$ cat src/rtl/nes_joypad_pkg.sv
// Shared types and constants for the NES joypad poller.
package nes_joypad_pkg;

  typedef enum logic [2:0] {
    IDLE   = 3'd0,
    STROBE = 3'd1,
    WAIT0  = 3'd2,
    CLK_HI = 3'd3,
    CLK_LO = 3'd4,
    DONE   = 3'd5
  } state_t;

  // Bit positions in o_buttons (8-bit NES pad ordering).
  localparam int BTN_A      = 0;
  localparam int BTN_B      = 1;
  localparam int BTN_SELECT = 2;
  localparam int BTN_START  = 3;
  localparam int BTN_UP     = 4;
  localparam int BTN_DOWN   = 5;
  localparam int BTN_LEFT   = 6;
  localparam int BTN_RIGHT  = 7;

endpackage

$ cat src/rtl/sync_2ff.sv
// Two-flop synchroniser for a single asynchronous input; reset value selectable.
module sync_2ff #(
  parameter logic RST_VAL = 1'b1
) (
  input  logic clock,
  input  logic R_reset,
  input  logic d,
  output logic q
);

  logic meta;

  // Two back-to-back flops; the output is safe to use one cycle after the first.
  always_ff @(posedge clock) begin
    if (R_reset) begin
      meta <= RST_VAL;
      q    <= RST_VAL;
    end else begin
      meta <= d;
      q    <= meta;
    end
  end

endmodule

$ cat src/rtl/nes_joypad_poller.sv
// Console-side scanner for a CD4021-based NES pad: periodic latch/shift cycle,
// active-low serial sampling, active-high button word plus presence flag.
module nes_joypad_poller
  import nes_joypad_pkg::*;
#(
  parameter int C_bits        = 8,
  parameter int C_strobe_clks = 256,
  parameter int C_half_clks   = 128,
  parameter int C_poll_clks   = 357142
) (
  input  logic              clock,
  input  logic              R_reset,
  input  logic              i_trigger,
  input  logic              i_joy_data,
  output logic              o_joy_strobe,
  output logic              o_joy_clock,
  output logic [C_bits-1:0] o_buttons,
  output logic              o_present,
  output logic              o_valid,
  output logic              o_busy
);

  localparam int PH_MAX    = (C_strobe_clks > C_half_clks) ? C_strobe_clks : C_half_clks;
  localparam int PH_W      = (PH_MAX > 1) ? $clog2(PH_MAX) : 1;
  localparam int K_W       = $clog2(C_bits + 1);
  localparam int POLL_W    = $clog2(C_poll_clks);
  localparam int SCAN_CLKS = C_strobe_clks + C_half_clks + 2 * C_bits * C_half_clks + 1;

  // A poll period shorter than a scan would make every periodic tick collide with a scan.
  if (C_poll_clks <= SCAN_CLKS) begin : g_poll_chk
    $error("C_poll_clks must exceed the scan duration");
  end

  state_t              state, state_n;
  logic [PH_W-1:0]     ph, ph_n;
  logic [K_W-1:0]      k, k_n;
  logic [POLL_W-1:0]   poll;
  logic [C_bits-1:0]   samp;
  logic                d_s;
  logic                capture;
  logic                finish;
  logic                start;
  logic                ph_last_strobe;
  logic                ph_last_half;

  sync_2ff #(.RST_VAL(1'b1)) u_sync (
    .clock   (clock),
    .R_reset (R_reset),
    .d       (i_joy_data),
    .q       (d_s)
  );

  assign start          = (poll == '0) || i_trigger;
  assign ph_last_strobe = (ph == PH_W'(C_strobe_clks - 1));
  assign ph_last_half   = (ph == PH_W'(C_half_clks - 1));
  assign finish         = (state_n == DONE);
  assign o_busy         = (state != IDLE);

  // Free-running poll timer; its zero value is the periodic scan request.
  always_ff @(posedge clock) begin
    if (R_reset)                              poll <= '0;
    else if (poll == POLL_W'(C_poll_clks - 1)) poll <= '0;
    else                                      poll <= poll + 1'b1;
  end

  // Next-state, phase timer and sample-capture decode.
  always_comb begin
    state_n = state;
    ph_n    = ph + 1'b1;
    k_n     = k;
    capture = 1'b0;
    case (state)
      IDLE: begin
        ph_n = '0;
        k_n  = '0;
        if (start) state_n = STROBE;
      end
      STROBE: begin
        if (ph_last_strobe) begin
          state_n = WAIT0;
          ph_n    = '0;
        end
      end
      WAIT0: begin
        if (ph_last_half) begin
          capture = 1'b1;
          state_n = CLK_HI;
          k_n     = K_W'(1);
          ph_n    = '0;
        end
      end
      CLK_HI: begin
        if (ph_last_half) begin
          state_n = CLK_LO;
          ph_n    = '0;
        end
      end
      CLK_LO: begin
        if (ph_last_half) begin
          capture = 1'b1;
          ph_n    = '0;
          if (k < K_W'(C_bits)) begin
            k_n     = k + 1'b1;
            state_n = CLK_HI;
          end else begin
            state_n = DONE;
          end
        end
      end
      DONE: begin
        state_n = IDLE;
        ph_n    = '0;
        k_n     = '0;
      end
      default: begin
        state_n = IDLE;
        ph_n    = '0;
        k_n     = '0;
      end
    endcase
  end

  // State, sample shift register, and pad-facing/result outputs (registered off next state).
  always_ff @(posedge clock) begin
    if (R_reset) begin
      state        <= IDLE;
      ph           <= '0;
      k            <= '0;
      samp         <= '1;
      o_joy_strobe <= 1'b0;
      o_joy_clock  <= 1'b0;
      o_valid      <= 1'b0;
      o_buttons    <= '0;
      o_present    <= 1'b0;
    end else begin
      state        <= state_n;
      ph           <= ph_n;
      k            <= k_n;
      o_joy_strobe <= (state_n == STROBE);
      o_joy_clock  <= (state_n == CLK_HI);
      o_valid      <= (state_n == DONE);
      // Samples enter at the top so s0 ends up at bit 0 after C_bits captures.
      if (capture && !finish) samp <= {d_s, samp[C_bits-1:1]};
      // Final sample is the presence line: a pad shifts in ground, the pull-up reads high.
      if (finish) begin
        o_present <= ~d_s;
        o_buttons <= d_s ? '0 : ~samp;
      end
    end
  end

endmodule

$ cat config.mk
export PLATFORM = ihp-sg13g2
export DESIGN_NAME = nes_joypad_poller
export DESIGN_NICKNAME = d
export VERILOG_FILES = /design/src/rtl/nes_joypad_pkg.sv /design/src/rtl/sync_2ff.sv /design/src/rtl/nes_joypad_poller.sv
export SDC_FILE = /design/constraint.sdc
export NUM_CORES = 1
export LEC_CHECK = 0
export ABC_AREA = 1
export BUFFER_PORTS_ARGS = -buffer_cell sg13g2_buf_2
export CORE_MARGIN = 25
export CORE_UTILIZATION = 43
export DETAILED_ROUTE_END_ITERATION = 7
export GPL_ROUTABILITY_DRIVEN = 0
export MAX_ROUTING_LAYER = Metal4
export PLACE_DENSITY = 0.63
export REMOVE_ABC_BUFFERS = 1
export SKIP_CTS_REPAIR_TIMING = 1
export SLEW_MARGIN = 10
export SYNTH_ARGS = -nofsm -noshare
export SYNTH_HDL_FRONTEND = slang
export SYNTH_SLANG_ARGS = --single-unit
$ cat constraint.sdc
create_clock -name clock -period 2.1 [get_ports clock]
set_input_delay 0.21 -clock clock [delete_from_list [all_inputs] [get_ports clock]]
set_output_delay 0.21 -clock clock [all_outputs]
set_load 0.05 [all_outputs]
## Yosys cells after proc, flatten, opt, wreduce, memory -nomap -nowiden

Cells that the tools add are included.

- Add/subtract/negate cells: 3
- Order comparisons: 1
- Eq/ne operators: 13
- Muxes and demuxes: 17
- Bitwise gates (word level): 3
- Reduce and logical (&&, ||, !) cells: 11

Operator list:

| cell | number |
|---|---|
| 2-to-1 mux 8 bit | 3 |
| adder 19 x 1 -> 19 bit, second input constant | 1 |
| equality test 19 bit, second input constant | 1 |
| zero test 19 bit | 1 |
| 2-to-1 mux 3 bit | 6 |
| one-hot mux 8 bit (2 select lines) | 1 |
| one-hot mux 3 bit (5 select lines) | 1 |
| 2-to-1 mux 4 bit | 3 |
| one-hot mux 4 bit (3 select lines) | 1 |
| equality test 3 x 2 -> 1 bit, second input constant | 3 |
| adder 8 x 1 -> 8 bit, second input constant | 1 |
| equality test 8 x 7 -> 1 bit, second input constant | 1 |
| equality test 8 bit, second input constant | 1 |
| NOT 8 bit | 1 |
| equality test 3 x 1 -> 1 bit, second input constant | 2 |
| equality test 3 bit, second input constant | 2 |
| inequality test 2 bit, second input constant | 3 |
| OR reduction 2 bit | 3 |
| adder 4 x 1 -> 4 bit, second input constant | 1 |
| < comparator 4 bit, second input constant | 1 |
| AND reduction 4 bit | 1 |
| zero test 3 bit | 1 |
| nonzero test 3 bit | 1 |
| OR reduction 3 bit | 1 |
| other kinds (5) | 7 |

- Register bits after elaboration: 56
- Input port bits: 4
- Output and inout bits: 13
- Logic and storage cells: 60

## Depth between registers and ports, before layout

Gate-level depths: netlist of run 1.

- Depth after elaboration: 7
- Depth in mapped cells: 13
- Mapped depth without buffers: 13

## Modules after synthesis

A second synthesis of run 1 with hierarchy kept.

- Cells, all modules: 320
- Area total of the unflattened synthesis: 4898.9 um^2

Modules (own cells, without submodules):

| module | times used | cells each | area an instance (um^2) | sequential area each (um^2) |
|---|---|---|---|---|
| nes_joypad_poller | 1 | 312 | 4746.5 | 2645.4 |
| sync_2ff | 1 | 8 | 152.4 | 98.0 |

## Least setup slack after synthesis of run 1

OpenSTA, ideal clock, no wires.

- Path type: reg-to-reg
- Start point: register ph[0]
- End point: register samp[6]
- Setup time: 0.127 ns
- Arrival: 1.331 ns
- Required time: 1.973 ns
- Setup slack: 0.642 ns
- Stages on the path, launching flop included: 12
- Buffers on the path: 2
- Period minus slack after synthesis: 1.458 ns
- Path through: dfrbpq_1 nand2_2 nor3_2 nand4_1 nor3_2 nor2_1 nand3_1 nand3_1 buf_4 buf_8 nand3_1 nand3_1

- Word-level cells in the longest chain between the ends: 6
- Elaborated cells between the ends (all ways): 12
- Those cells by class: eq/ne: 3; mux: 7; reduce/logical: 2

Ends and longest elaborated chain:

| element | RTL line | source |
|---|---|---|
| start, declared | nes_joypad_poller.sv:35 | `logic [PH_W-1:0] ph, ph_n;` |
| start signal, assigned | nes_joypad_poller.sv:137 | `ph <= ph_n;` |
| equality test 8 x 7 -> 1 bit or equality test 8 bit (tied branches) | nes_joypad_poller.sv:55, nes_joypad_poller.sv:54 |  |
| 2-to-1 mux 3 bit, on equally long branches | n/a |  |
| one-hot mux 3 bit (5 select lines) | nes_joypad_poller.sv:72 | `case (state)` |
| equality test 3 bit | nes_joypad_poller.sv:56 | `assign finish = (state_n == DONE);` |
| zero test 1 bit | nes_joypad_poller.sv:143 | `if (capture && !finish) samp <= {d_s, samp[C_bits-1:1]};` |
| logical AND 1 bit (*) | nes_joypad_poller.sv:143 |  |
| end signal, assigned | nes_joypad_poller.sv:143 |  |
| end, declared | nes_joypad_poller.sv:38 | `logic [C_bits-1:0] samp;` |

Mark *: on every way between the ends. The rest lies on a longest branch, timed or not.
A chain may end at the register's enable or synchronous reset.

## Worst setup path in the final report of run 1

- Start point: register ph[0]
- End point: register samp[5]

The elaborated chain is that of the path after synthesis.

==> results of run 1 <==
==> final timing paths <==
check             slack (ns)          end  depth (start not counted)
setup / recovery        0.32      samp[5]                         12
hold / removal          0.13  u_sync.meta                          2
hold reg to reg         0.27      poll[0]                          1
setup reg to reg        0.32      samp[5]                         12
==> where the power goes <==
group | switching [mW] | internal (mW) | total [mW]
Combinational | 0.0560 | 0.0198 | 0.0759
Sequential | 0.00568 | 1.43 | 1.44
Clock | 0.217 | 0.158 | 0.375
==> cells in the final DEF, fill, tap and decap left out <==
| cell | instances |
|---|---|
| buf_1 | 11 |
| nand3b_1 | 2 |
| nor3_1 | 30 |
| nand2_1 | 46 |
| buf_4 | 9 |
| nor4_1 | 3 |
| a221oi_1 | 1 |
| nor3_2 | 3 |
| a21oi_1 | 19 |
| buf_2 | 16 |
| dfrbpq_1 | 56 |
| a21o_1 | 1 |
| o21ai_1 | 4 |
| and2_1 | 3 |
| nand3_1 | 28 |
| nor2_1 | 50 |
| tiehi | 56 |
| nor2b_1 | 4 |
| inv_4 | 1 |
| nand2_2 | 2 |
| nand2b_1 | 7 |
| inv_1 | 40 |
| xnor2_1 | 3 |
| nand4_1 | 4 |
==> sequential cells by signal, indices dropped and copies added, names as in the netlist <==
name / flops
poll: 19
o_buttons: 8
ph: 8
samp: 8
k: 4
state: 3
o_joy_clock: 1
o_joy_strobe: 1
o_present: 1
o_valid: 1
u_sync.meta: 1
u_sync.q: 1
==> per-stage QoR <==
stage               hold slack (ns)  total power [mW]  worst slack, ns   util
floorplan                     0.246              1.51            0.304      -
CTS                           0.122              1.91            0.296  0.514
global placement              0.257              1.53            0.412  0.502
finish                        0.132              1.89            0.321  0.514
detailed placement            0.260              1.53            0.309  0.502
global route                  0.116              1.96           0.0501  0.514
==> cell families after synthesis <==
family,after synthesis
other,1
AOI/OAI and AO/OA,25
and+or+nand+nor,182
buffers and inverters,49
DFF,56
xor gates and xnor gates,3
==> area by class of cell <==
cell class	instances	area share
repair buffers	27	0.0406
flip-flops and latches	56	0.496
clock buffers	9	0.0236
tie cells	56	0.0734
multi-input cells	210	0.325
inverters	41	0.0413
==> layer usage <==
layer	vias to the layer above	global-route usage
Metal1	1180	-
Metal2	843	0.110
Metal3	24	0.0626
Metal4	0	0
Metal5	-	-
==> results_dict.tcl, run 1 <==
set metrics [dict create \
    num_rows 27 \
    min_period_ns 1.78 \
    yosysTopAreaCellShare 0.564 \
    die_height_um 156 \
    crit_fanout 8 \
    status "finished clean" \
    required_ns 2.21 \
    max_freq_mhz 562 \
    cp_num_buf_inv 1 \
    hp-class "in -> reg" \
    nNetsFinal 405 \
    cts_tree "done" \
    dieArea_sq_um 24400 \
    vias 2047 \
    synth_seq_area_share 0.564 \
    synth_comb_area_leader "simple AND/OR/NAND/NOR gates" \
    powerDensity_nw_per_um2 341 \
    setup.worst_path.end_class "register" \
    route.metal4.wl_um 65 \
    cpMostUsedCell "nand3_1" \
    slew_viol_final 0 \
    drv_fanout 0 \
    ant_nets 0 \
    startpoint "ph[0]" \
    drtIter0Drc 93 \
    synth.most_common_cell "dfrbpq_1" \
    cp-start-kind "register" \
    diodes 0 \
    final_cells 399 \
    antenna_found_initial 0 \
    clock-sinks 56 \
    tns_ns 0 \
    grt_max_degree 9 \
    ir_worst_vdd_uv 2930 \
    synth_compound_area_frac 0.0485 \
    routed_wirelength_um 6910 \
    grt_overflow 0 \
    core_sq_um 10800 \
    maxCapViolCount 0 \
    wl_per_cell_um 17.3 \
    design_area_sq_um 5540 \
    cts.path.max_buffers 2 \
    hold_viol_final 0 \
    viasPerCell 5.13 \
    syn_inst 316 \
    cts.reportedPaths.clkPinSlew_ns 0.05 \
    synth_ff_type "dfrbpq_1" \
    nWellTaps 0 \
    rsz0062_at_grt "false" \
    seqCellArea_sq_um 2740 \
    routed.top_layer "Metal4" \
    arrival_ns 1.89 \
    synthTopCellsByCount "dfrbpq_1, nor2_1, nand2_1, inv_1, nor3_1" \
    worstMarginPinSlew_ns 0.300 \
    min_period_over_period 0.847 \
    area_growth_pct 13.8 \
    synth_cell_types 24 \
    syn-cell-area_sq_um 4860 \
    synthSimpleGateAreaFrac 0.313 \
    muxShareOfSynthArea 0 \
    worst_clock_skew_ns 0.00749 \
    wl_metal2_um 3880 \
    start_util 0.451 \
    relSlewSlack 0.881 \
    drc 0 \
    synthXorXnorAreaFrac 0.00896 \
    multi_input_area_sq_um 1800 \
    critPathTopFamily "simple AND/OR/NAND/NOR gates" \
    min_from "i_joy_data" \
    drive_gt1_frac 0.0777 \
    first_pass_iters 4 \
    ys_seq_elements 56 \
    portBuffers 16 \
    grt_usage 0.0580 \
    cp_slowest_cell "nand3_1" \
    chipWidth_um 156 \
    placed_cell_area_sq_um 5410 \
    worst-setup-path-type "reg -> reg" \
    clkLatencyLatePin_ns 0.24 \
    syn_avg_cell_area_sq_um 15.4 \
    metal3_length_um 2970 \
    cts_made_buffers 9 \
    fillCellCount 654 \
    timing.rr.start "ph[0]" \
    synth_top_area_cell "dfrbpq_1" \
    dp_hpwl_um 5360 \
    placed_cells 390 \
    htreeDepth 3 \
    cts_root_buf "buf_4" \
    crit_chain "nand2_2 -> nor2b_1 -> nand3_1 -> nor3_2 -> nand2_1 -> nand2_1 -> nand3_1 -> nor2_1 -> nand3_1 -> buf_1 -> nand3_1 -> nand3_1" \
    synthTopCellsByArea "dfrbpq_1, nor2_1, nand2_1" \
    crit_path_max_incr_delay_ns 0.26 \
    pin_count 17 \
    p_leak_nw 337 \
    yosys_warnings 1 \
    finalSetupViolations 0 \
    grt_pass1_wl_um 11600 \
    grt_pass1_vias 2049 \
]
Note: power is estimated with default switching activity, not from simulation.
==> run 2: changes to the inputs <==
==> constraint.sdc (replaced) <==
create_clock -name clock -period 1.8 [get_ports clock]
set_input_delay 0.18 -clock clock [delete_from_list [all_inputs] [get_ports clock]]
set_output_delay 0.18 -clock clock [all_outputs]
set_load 0.05 [all_outputs]
==> results_dict.tcl, run 2 (same netlist as run 1, synthesis figures left out) <==
set metrics [dict create \
    dp_hpwl_um 5300 \
    crit_path_max_incr_delay_ns 0.21 \
    regMostFlops "poll" \
    grt_pass1_wl_um 11600 \
    relSlewSlack 0.879 \
    viasPerCell 5.23 \
    tns_ns 0 \
    cpMostUsedCell "nand3_1" \
    drv_fanout 0 \
    globalRoutemetal2Util 0.101 \
    first_pass_iters 4 \
    grt_pass1_vias 2136 \
    nNetsFinal 412 \
    pin_count 17 \
    slew_viol_final 0 \
    min_period_over_period 0.892 \
    placed_cell_area_sq_um 5430 \
    cp-start-kind "register" \
    crit_chain "nand2_2 -> nor2b_2 -> nand3_1 -> nor3_2 -> nand2_2 -> nand2_1 -> nand3_1 -> nor2_1 -> nand3_1 -> buf_2 -> inv_4 -> buf_1 -> nand2_1 -> a21oi_1" \
    drive_gt1_frac 0.0936 \
    cts.path.max_buffers 2 \
    grt_usage 0.0569 \
    vias 2124 \
    core_sq_um 10800 \
    grt_max_degree 9 \
    ant_nets 0 \
    drc 0 \
    portBuffers 16 \
    arrival_ns 1.71 \
    min_period_ns 1.60 \
    status "finished clean" \
    clock-sinks 56 \
    worstMarginPinSlew_ns 0.302 \
    holdPathStages 2 \
    htreeDepth 3 \
    post-route-util 0.521 \
    cp.depth 14 \
    max_freq_mhz 623 \
    finalSetupViolations 0 \
    antenna_found_initial 0 \
    largest_reg_flops 19 \
    start_util 0.451 \
    nWellTaps 0 \
    p_leak_nw 340 \
    rsz0062_at_grt "false" \
    num_rows 27 \
    hp-class "in -> reg" \
    worst-setup-path-type "reg -> reg" \
    dieArea_sq_um 24400 \
    use_metal4 0 \
    cts_tree "done" \
    wl_per_cell_um 16.9 \
    cp_slowest_cell "dfrbpq_1" \
    mostFrequentLayoutCells "dfrbpq_1, tiehi, nor2_1" \
    chipWidth_um 156 \
    grt_overflow 0 \
    worst_clock_skew_ns 0.00543 \
    busiest_layer "Metal2" \
    die_height_um 156 \
    design_area_sq_um 5610 \
    drtIter0Drc 97 \
    cp_num_buf_inv 3 \
    hold_viol_final 0 \
    hold_ws_ns 0.102 \
    clkLatencyLatePin_ns 0.23 \
    cts_root_buf "buf_4" \
    required_ns 1.91 \
    maxCapViolCount 0 \
    ir_worst_vdd_uv 4950 \
    r2r_cells 14 \
    routed_wirelength_um 6880 \
    critPathTopFamily "simple AND/OR/NAND/NOR gates" \
    diodes 0 \
    area_growth_pct 15.4 \
    powerDensity_nw_per_um2 393 \
    crit_fanout 6 \
    cts.reportedPaths.clkPinSlew_ns 0.05 \
    use_metal3 0.0669 \
    setup.worst_path.end_class "register" \
    cts_made_buffers 9 \
]
## run 2: final timing paths
path	slack, ns	from	end
min	0.10	i_joy_data	u_sync.meta
max reg2reg	0.20	ph[0]	o_buttons[7]
max	0.20	ph[0]	o_buttons[7]
min reg2reg	0.27	u_sync.meta	u_sync.q
## run 2: per-stage QoR
stage	instances	worst slack (ns)	power (mW)
floorplan	363	0.00407	1.76
global placement	394	0.123	1.79
detailed placement	394	0.106	1.79
CTS	403	0.0903	2.23
global route	406	0.0318	2.28
finish	406	0.195	2.21
## run 2: where the power goes
group | switching [mW] | total, mW | internal, mW
clock network | 0.255 | 0.440 | 0.185
registers | 0.00654 | 1.68 | 1.67
logic | 0.0659 | 0.0908 | 0.0249
## run 2: layout make-up
type,instances,area (sq um)
fillers,623,5170
multi-input cells,210,1810
tie cells,56,406
flip-flops and latches,56,2740
clock buffers,9,131
inverters,41,229
repair buffers,34,288
## run 2: worst reg2reg max path: cells and delay by family, from the launching register on
kind                   cells  stage delay, ns
flip-flops                 1            0.21
AND/OR/NAND/NOR           10            0.93
buffers and inverters      3            0.29
AO/OA/AOI/OAI              1            0.07
## run 2: per-layer routing
metal	routed length [um]	part of all wire
Metal5	0	0
Metal4	121	0.018
Metal3	3120	0.45
Metal2	3640	0.53
==> run 3: changes to the inputs <==
--- a/config.mk
+++ b/config.mk
@@ -11,8 +11,9 @@
 export CORE_UTILIZATION = 43
 export DETAILED_ROUTE_END_ITERATION = 7
 export GPL_ROUTABILITY_DRIVEN = 0
+export GPL_TIMING_DRIVEN = 0
 export MAX_ROUTING_LAYER = Metal4
-export PLACE_DENSITY = 0.63
+export PLACE_DENSITY = 0.68
 export REMOVE_ABC_BUFFERS = 1
 export SKIP_CTS_REPAIR_TIMING = 1
 export SLEW_MARGIN = 10
==> results_dict.tcl, run 3 (same netlist as run 1, synthesis figures left out) <==
set metrics [dict create \
    crit_path_max_incr_delay_ns 0.21 \
    grt_overflow 0 \
    layout_commonest_cell "tiehi" \
    regMostFlops "poll" \
    relSlewSlack 0.912 \
    pin_count 17 \
    p_int_mw 1.88 \
    min_period_ns 1.90 \
    nNetsFinal 456 \
    grt_pass1_wl_um 11200 \
    grt_max_degree 9 \
    worst_clock_skew_ns 0.00549 \
    antenna_found_initial 0 \
    vias 2316 \
    comb_power_share 0.042 \
    tns_ns -0.252 \
    cpMostUsedCell "buf_1" \
    drc 0 \
    min_period_over_period 1.05 \
    wl_per_cell_um 17.6 \
    cts_made_buffers 9 \
    portBuffers 16 \
    largest_reg_flops 19 \
    ant_nets 0 \
    routed_wirelength_um 7920 \
    fin_ws_ns -0.0977 \
    chipWidth_um 156 \
    core_sq_um 10800 \
    nWellTaps 0 \
    dieArea_sq_um 24400 \
    area_growth_pct 27.2 \
    power.switching_mw 0.328 \
    drive_gt1_frac 0.178 \
    worstMarginPinSlew_ns 0.220 \
    finalSetupViolations 8 \
    p_sw_frac 0.149 \
    cts.path.max_buffers 2 \
    diodes 0 \
    htreeDepth 3 \
    cp-start-kind "register" \
    grt_pass1_vias 2021 \
    status "finished with violations" \
    powerDensity_nw_per_um2 357 \
    dp_hpwl_um 5290 \
    clock-sinks 56 \
    cts_root_buf "buf_4" \
    slew_viol_final 0 \
    start_util 0.451 \
    worst-setup-path-type "reg -> reg" \
    mostFrequentLayoutCells "tiehi, dfrbpq_1, buf_1" \
    num_rows 27 \
    power_frac_clock 0.198 \
    hp-class "in -> reg" \
    design_area_sq_um 6180 \
    required_ns 1.92 \
    power_frac_seq 0.760 \
    drv_fanout 0 \
    fillCellCount 603 \
    setup.worst_path.end_class "register" \
    first_pass_iters 4 \
    clkLatencyLatePin_ns 0.24 \
    hold_viol_final 0 \
    placed_cell_area_sq_um 5420 \
    violations "setup timing" \
    max_freq_mhz 527 \
    cts_tree "done" \
    drtIter0Drc 124 \
    rsz0062_at_grt "true" \
    viasPerCell 5.15 \
    p_leak_nw 312 \
    die_height_um 156 \
    dp_slack_ns -0.428 \
    cp_slowest_cell "dfrbpq_2" \
    grt_usage 0.0559 \
    ir_worst_vdd_uv 3170 \
    arrival_ns 2.02 \
    maxCapViolCount 0 \
    crit_chain "nand2_2 -> nor2b_2 -> buf_1 -> buf_1 -> buf_1 -> buf_1 -> buf_1 -> buf_1 -> buf_1 -> buf_1 -> buf_1 -> buf_1 -> buf_1 -> buf_1 -> buf_1 -> buf_1 -> buf_1 -> buf_1 -> buf_1 -> buf_1 -> buf_1 -> buf_1 -> nor3_1" \
    crit_fanout 3 \
    cts.reportedPaths.clkPinSlew_ns 0.05 \
]
[run 3: layout make-up]
| type | count | area (sq um) | share of cell area |
|---|---|---|---|
| multi-input combinational | 210 | 1970 | 0.318 |
| timing repair buffer | 78 | 695 | 0.112 |
| clock buffer | 9 | 131 | 0.0211 |
| inverter | 41 | 238 | 0.0384 |
| tie | 56 | 406 | 0.0657 |
| sequential | 56 | 2750 | 0.444 |
[run 3: critical path, delay by kind of cell, from the launching register on]
kind	cells	cell delay, ns
flip-flops	1	0.21
AND/OR/NAND/NOR	3	0.21
buffers and inverters	20	1.37
[run 3: metrics by stage]
stage,util,std cells,power (mW),hold slack [ns]
6_report,0.574,450,2.21,0.103
5_1_grt,0.574,450,2.27,0.0777
4_1_cts,0.515,401,2.22,0.0896
3_5_place_dp,0.503,392,1.79,0.259
3_3_place_gp,0.494,379,1.78,0.254
2_1_floorplan,-,363,1.76,0.233
[run 3: metal layers]
metal   share of wire  wire, um  track usage
Metal2           0.57      4550        0.102
Metal3           0.41      3260       0.0637
Metal4          0.013       104            0
Metal5              0         0            -
[run 3: path summary, 6_finish.rpt]
kind / startpoint / to / slack (ns) / cells past startpoint
setup / recovery: ph[0] / ph[2] / -0.1 / 23
hold / removal: i_joy_data / u_sync.meta / 0.10 / 2
setup reg to reg: ph[0] / ph[2] / -0.1 / 23
hold reg to reg: u_sync.meta / u_sync.q / 0.27 / 1
[run 3: power groups by stage]
stage / sequential (mW) / clock (mW) / combinational (mW)
after floorplan: 1.70 / 0 / 0.0568
after global placement: 1.70 / 0 / 0.0834
after detailed placement: 1.70 / 0 / 0.0892
after CTS: 1.67 / 0.456 / 0.0894
after global routing: 1.67 / 0.493 / 0.107
final: 1.68 / 0.437 / 0.0936
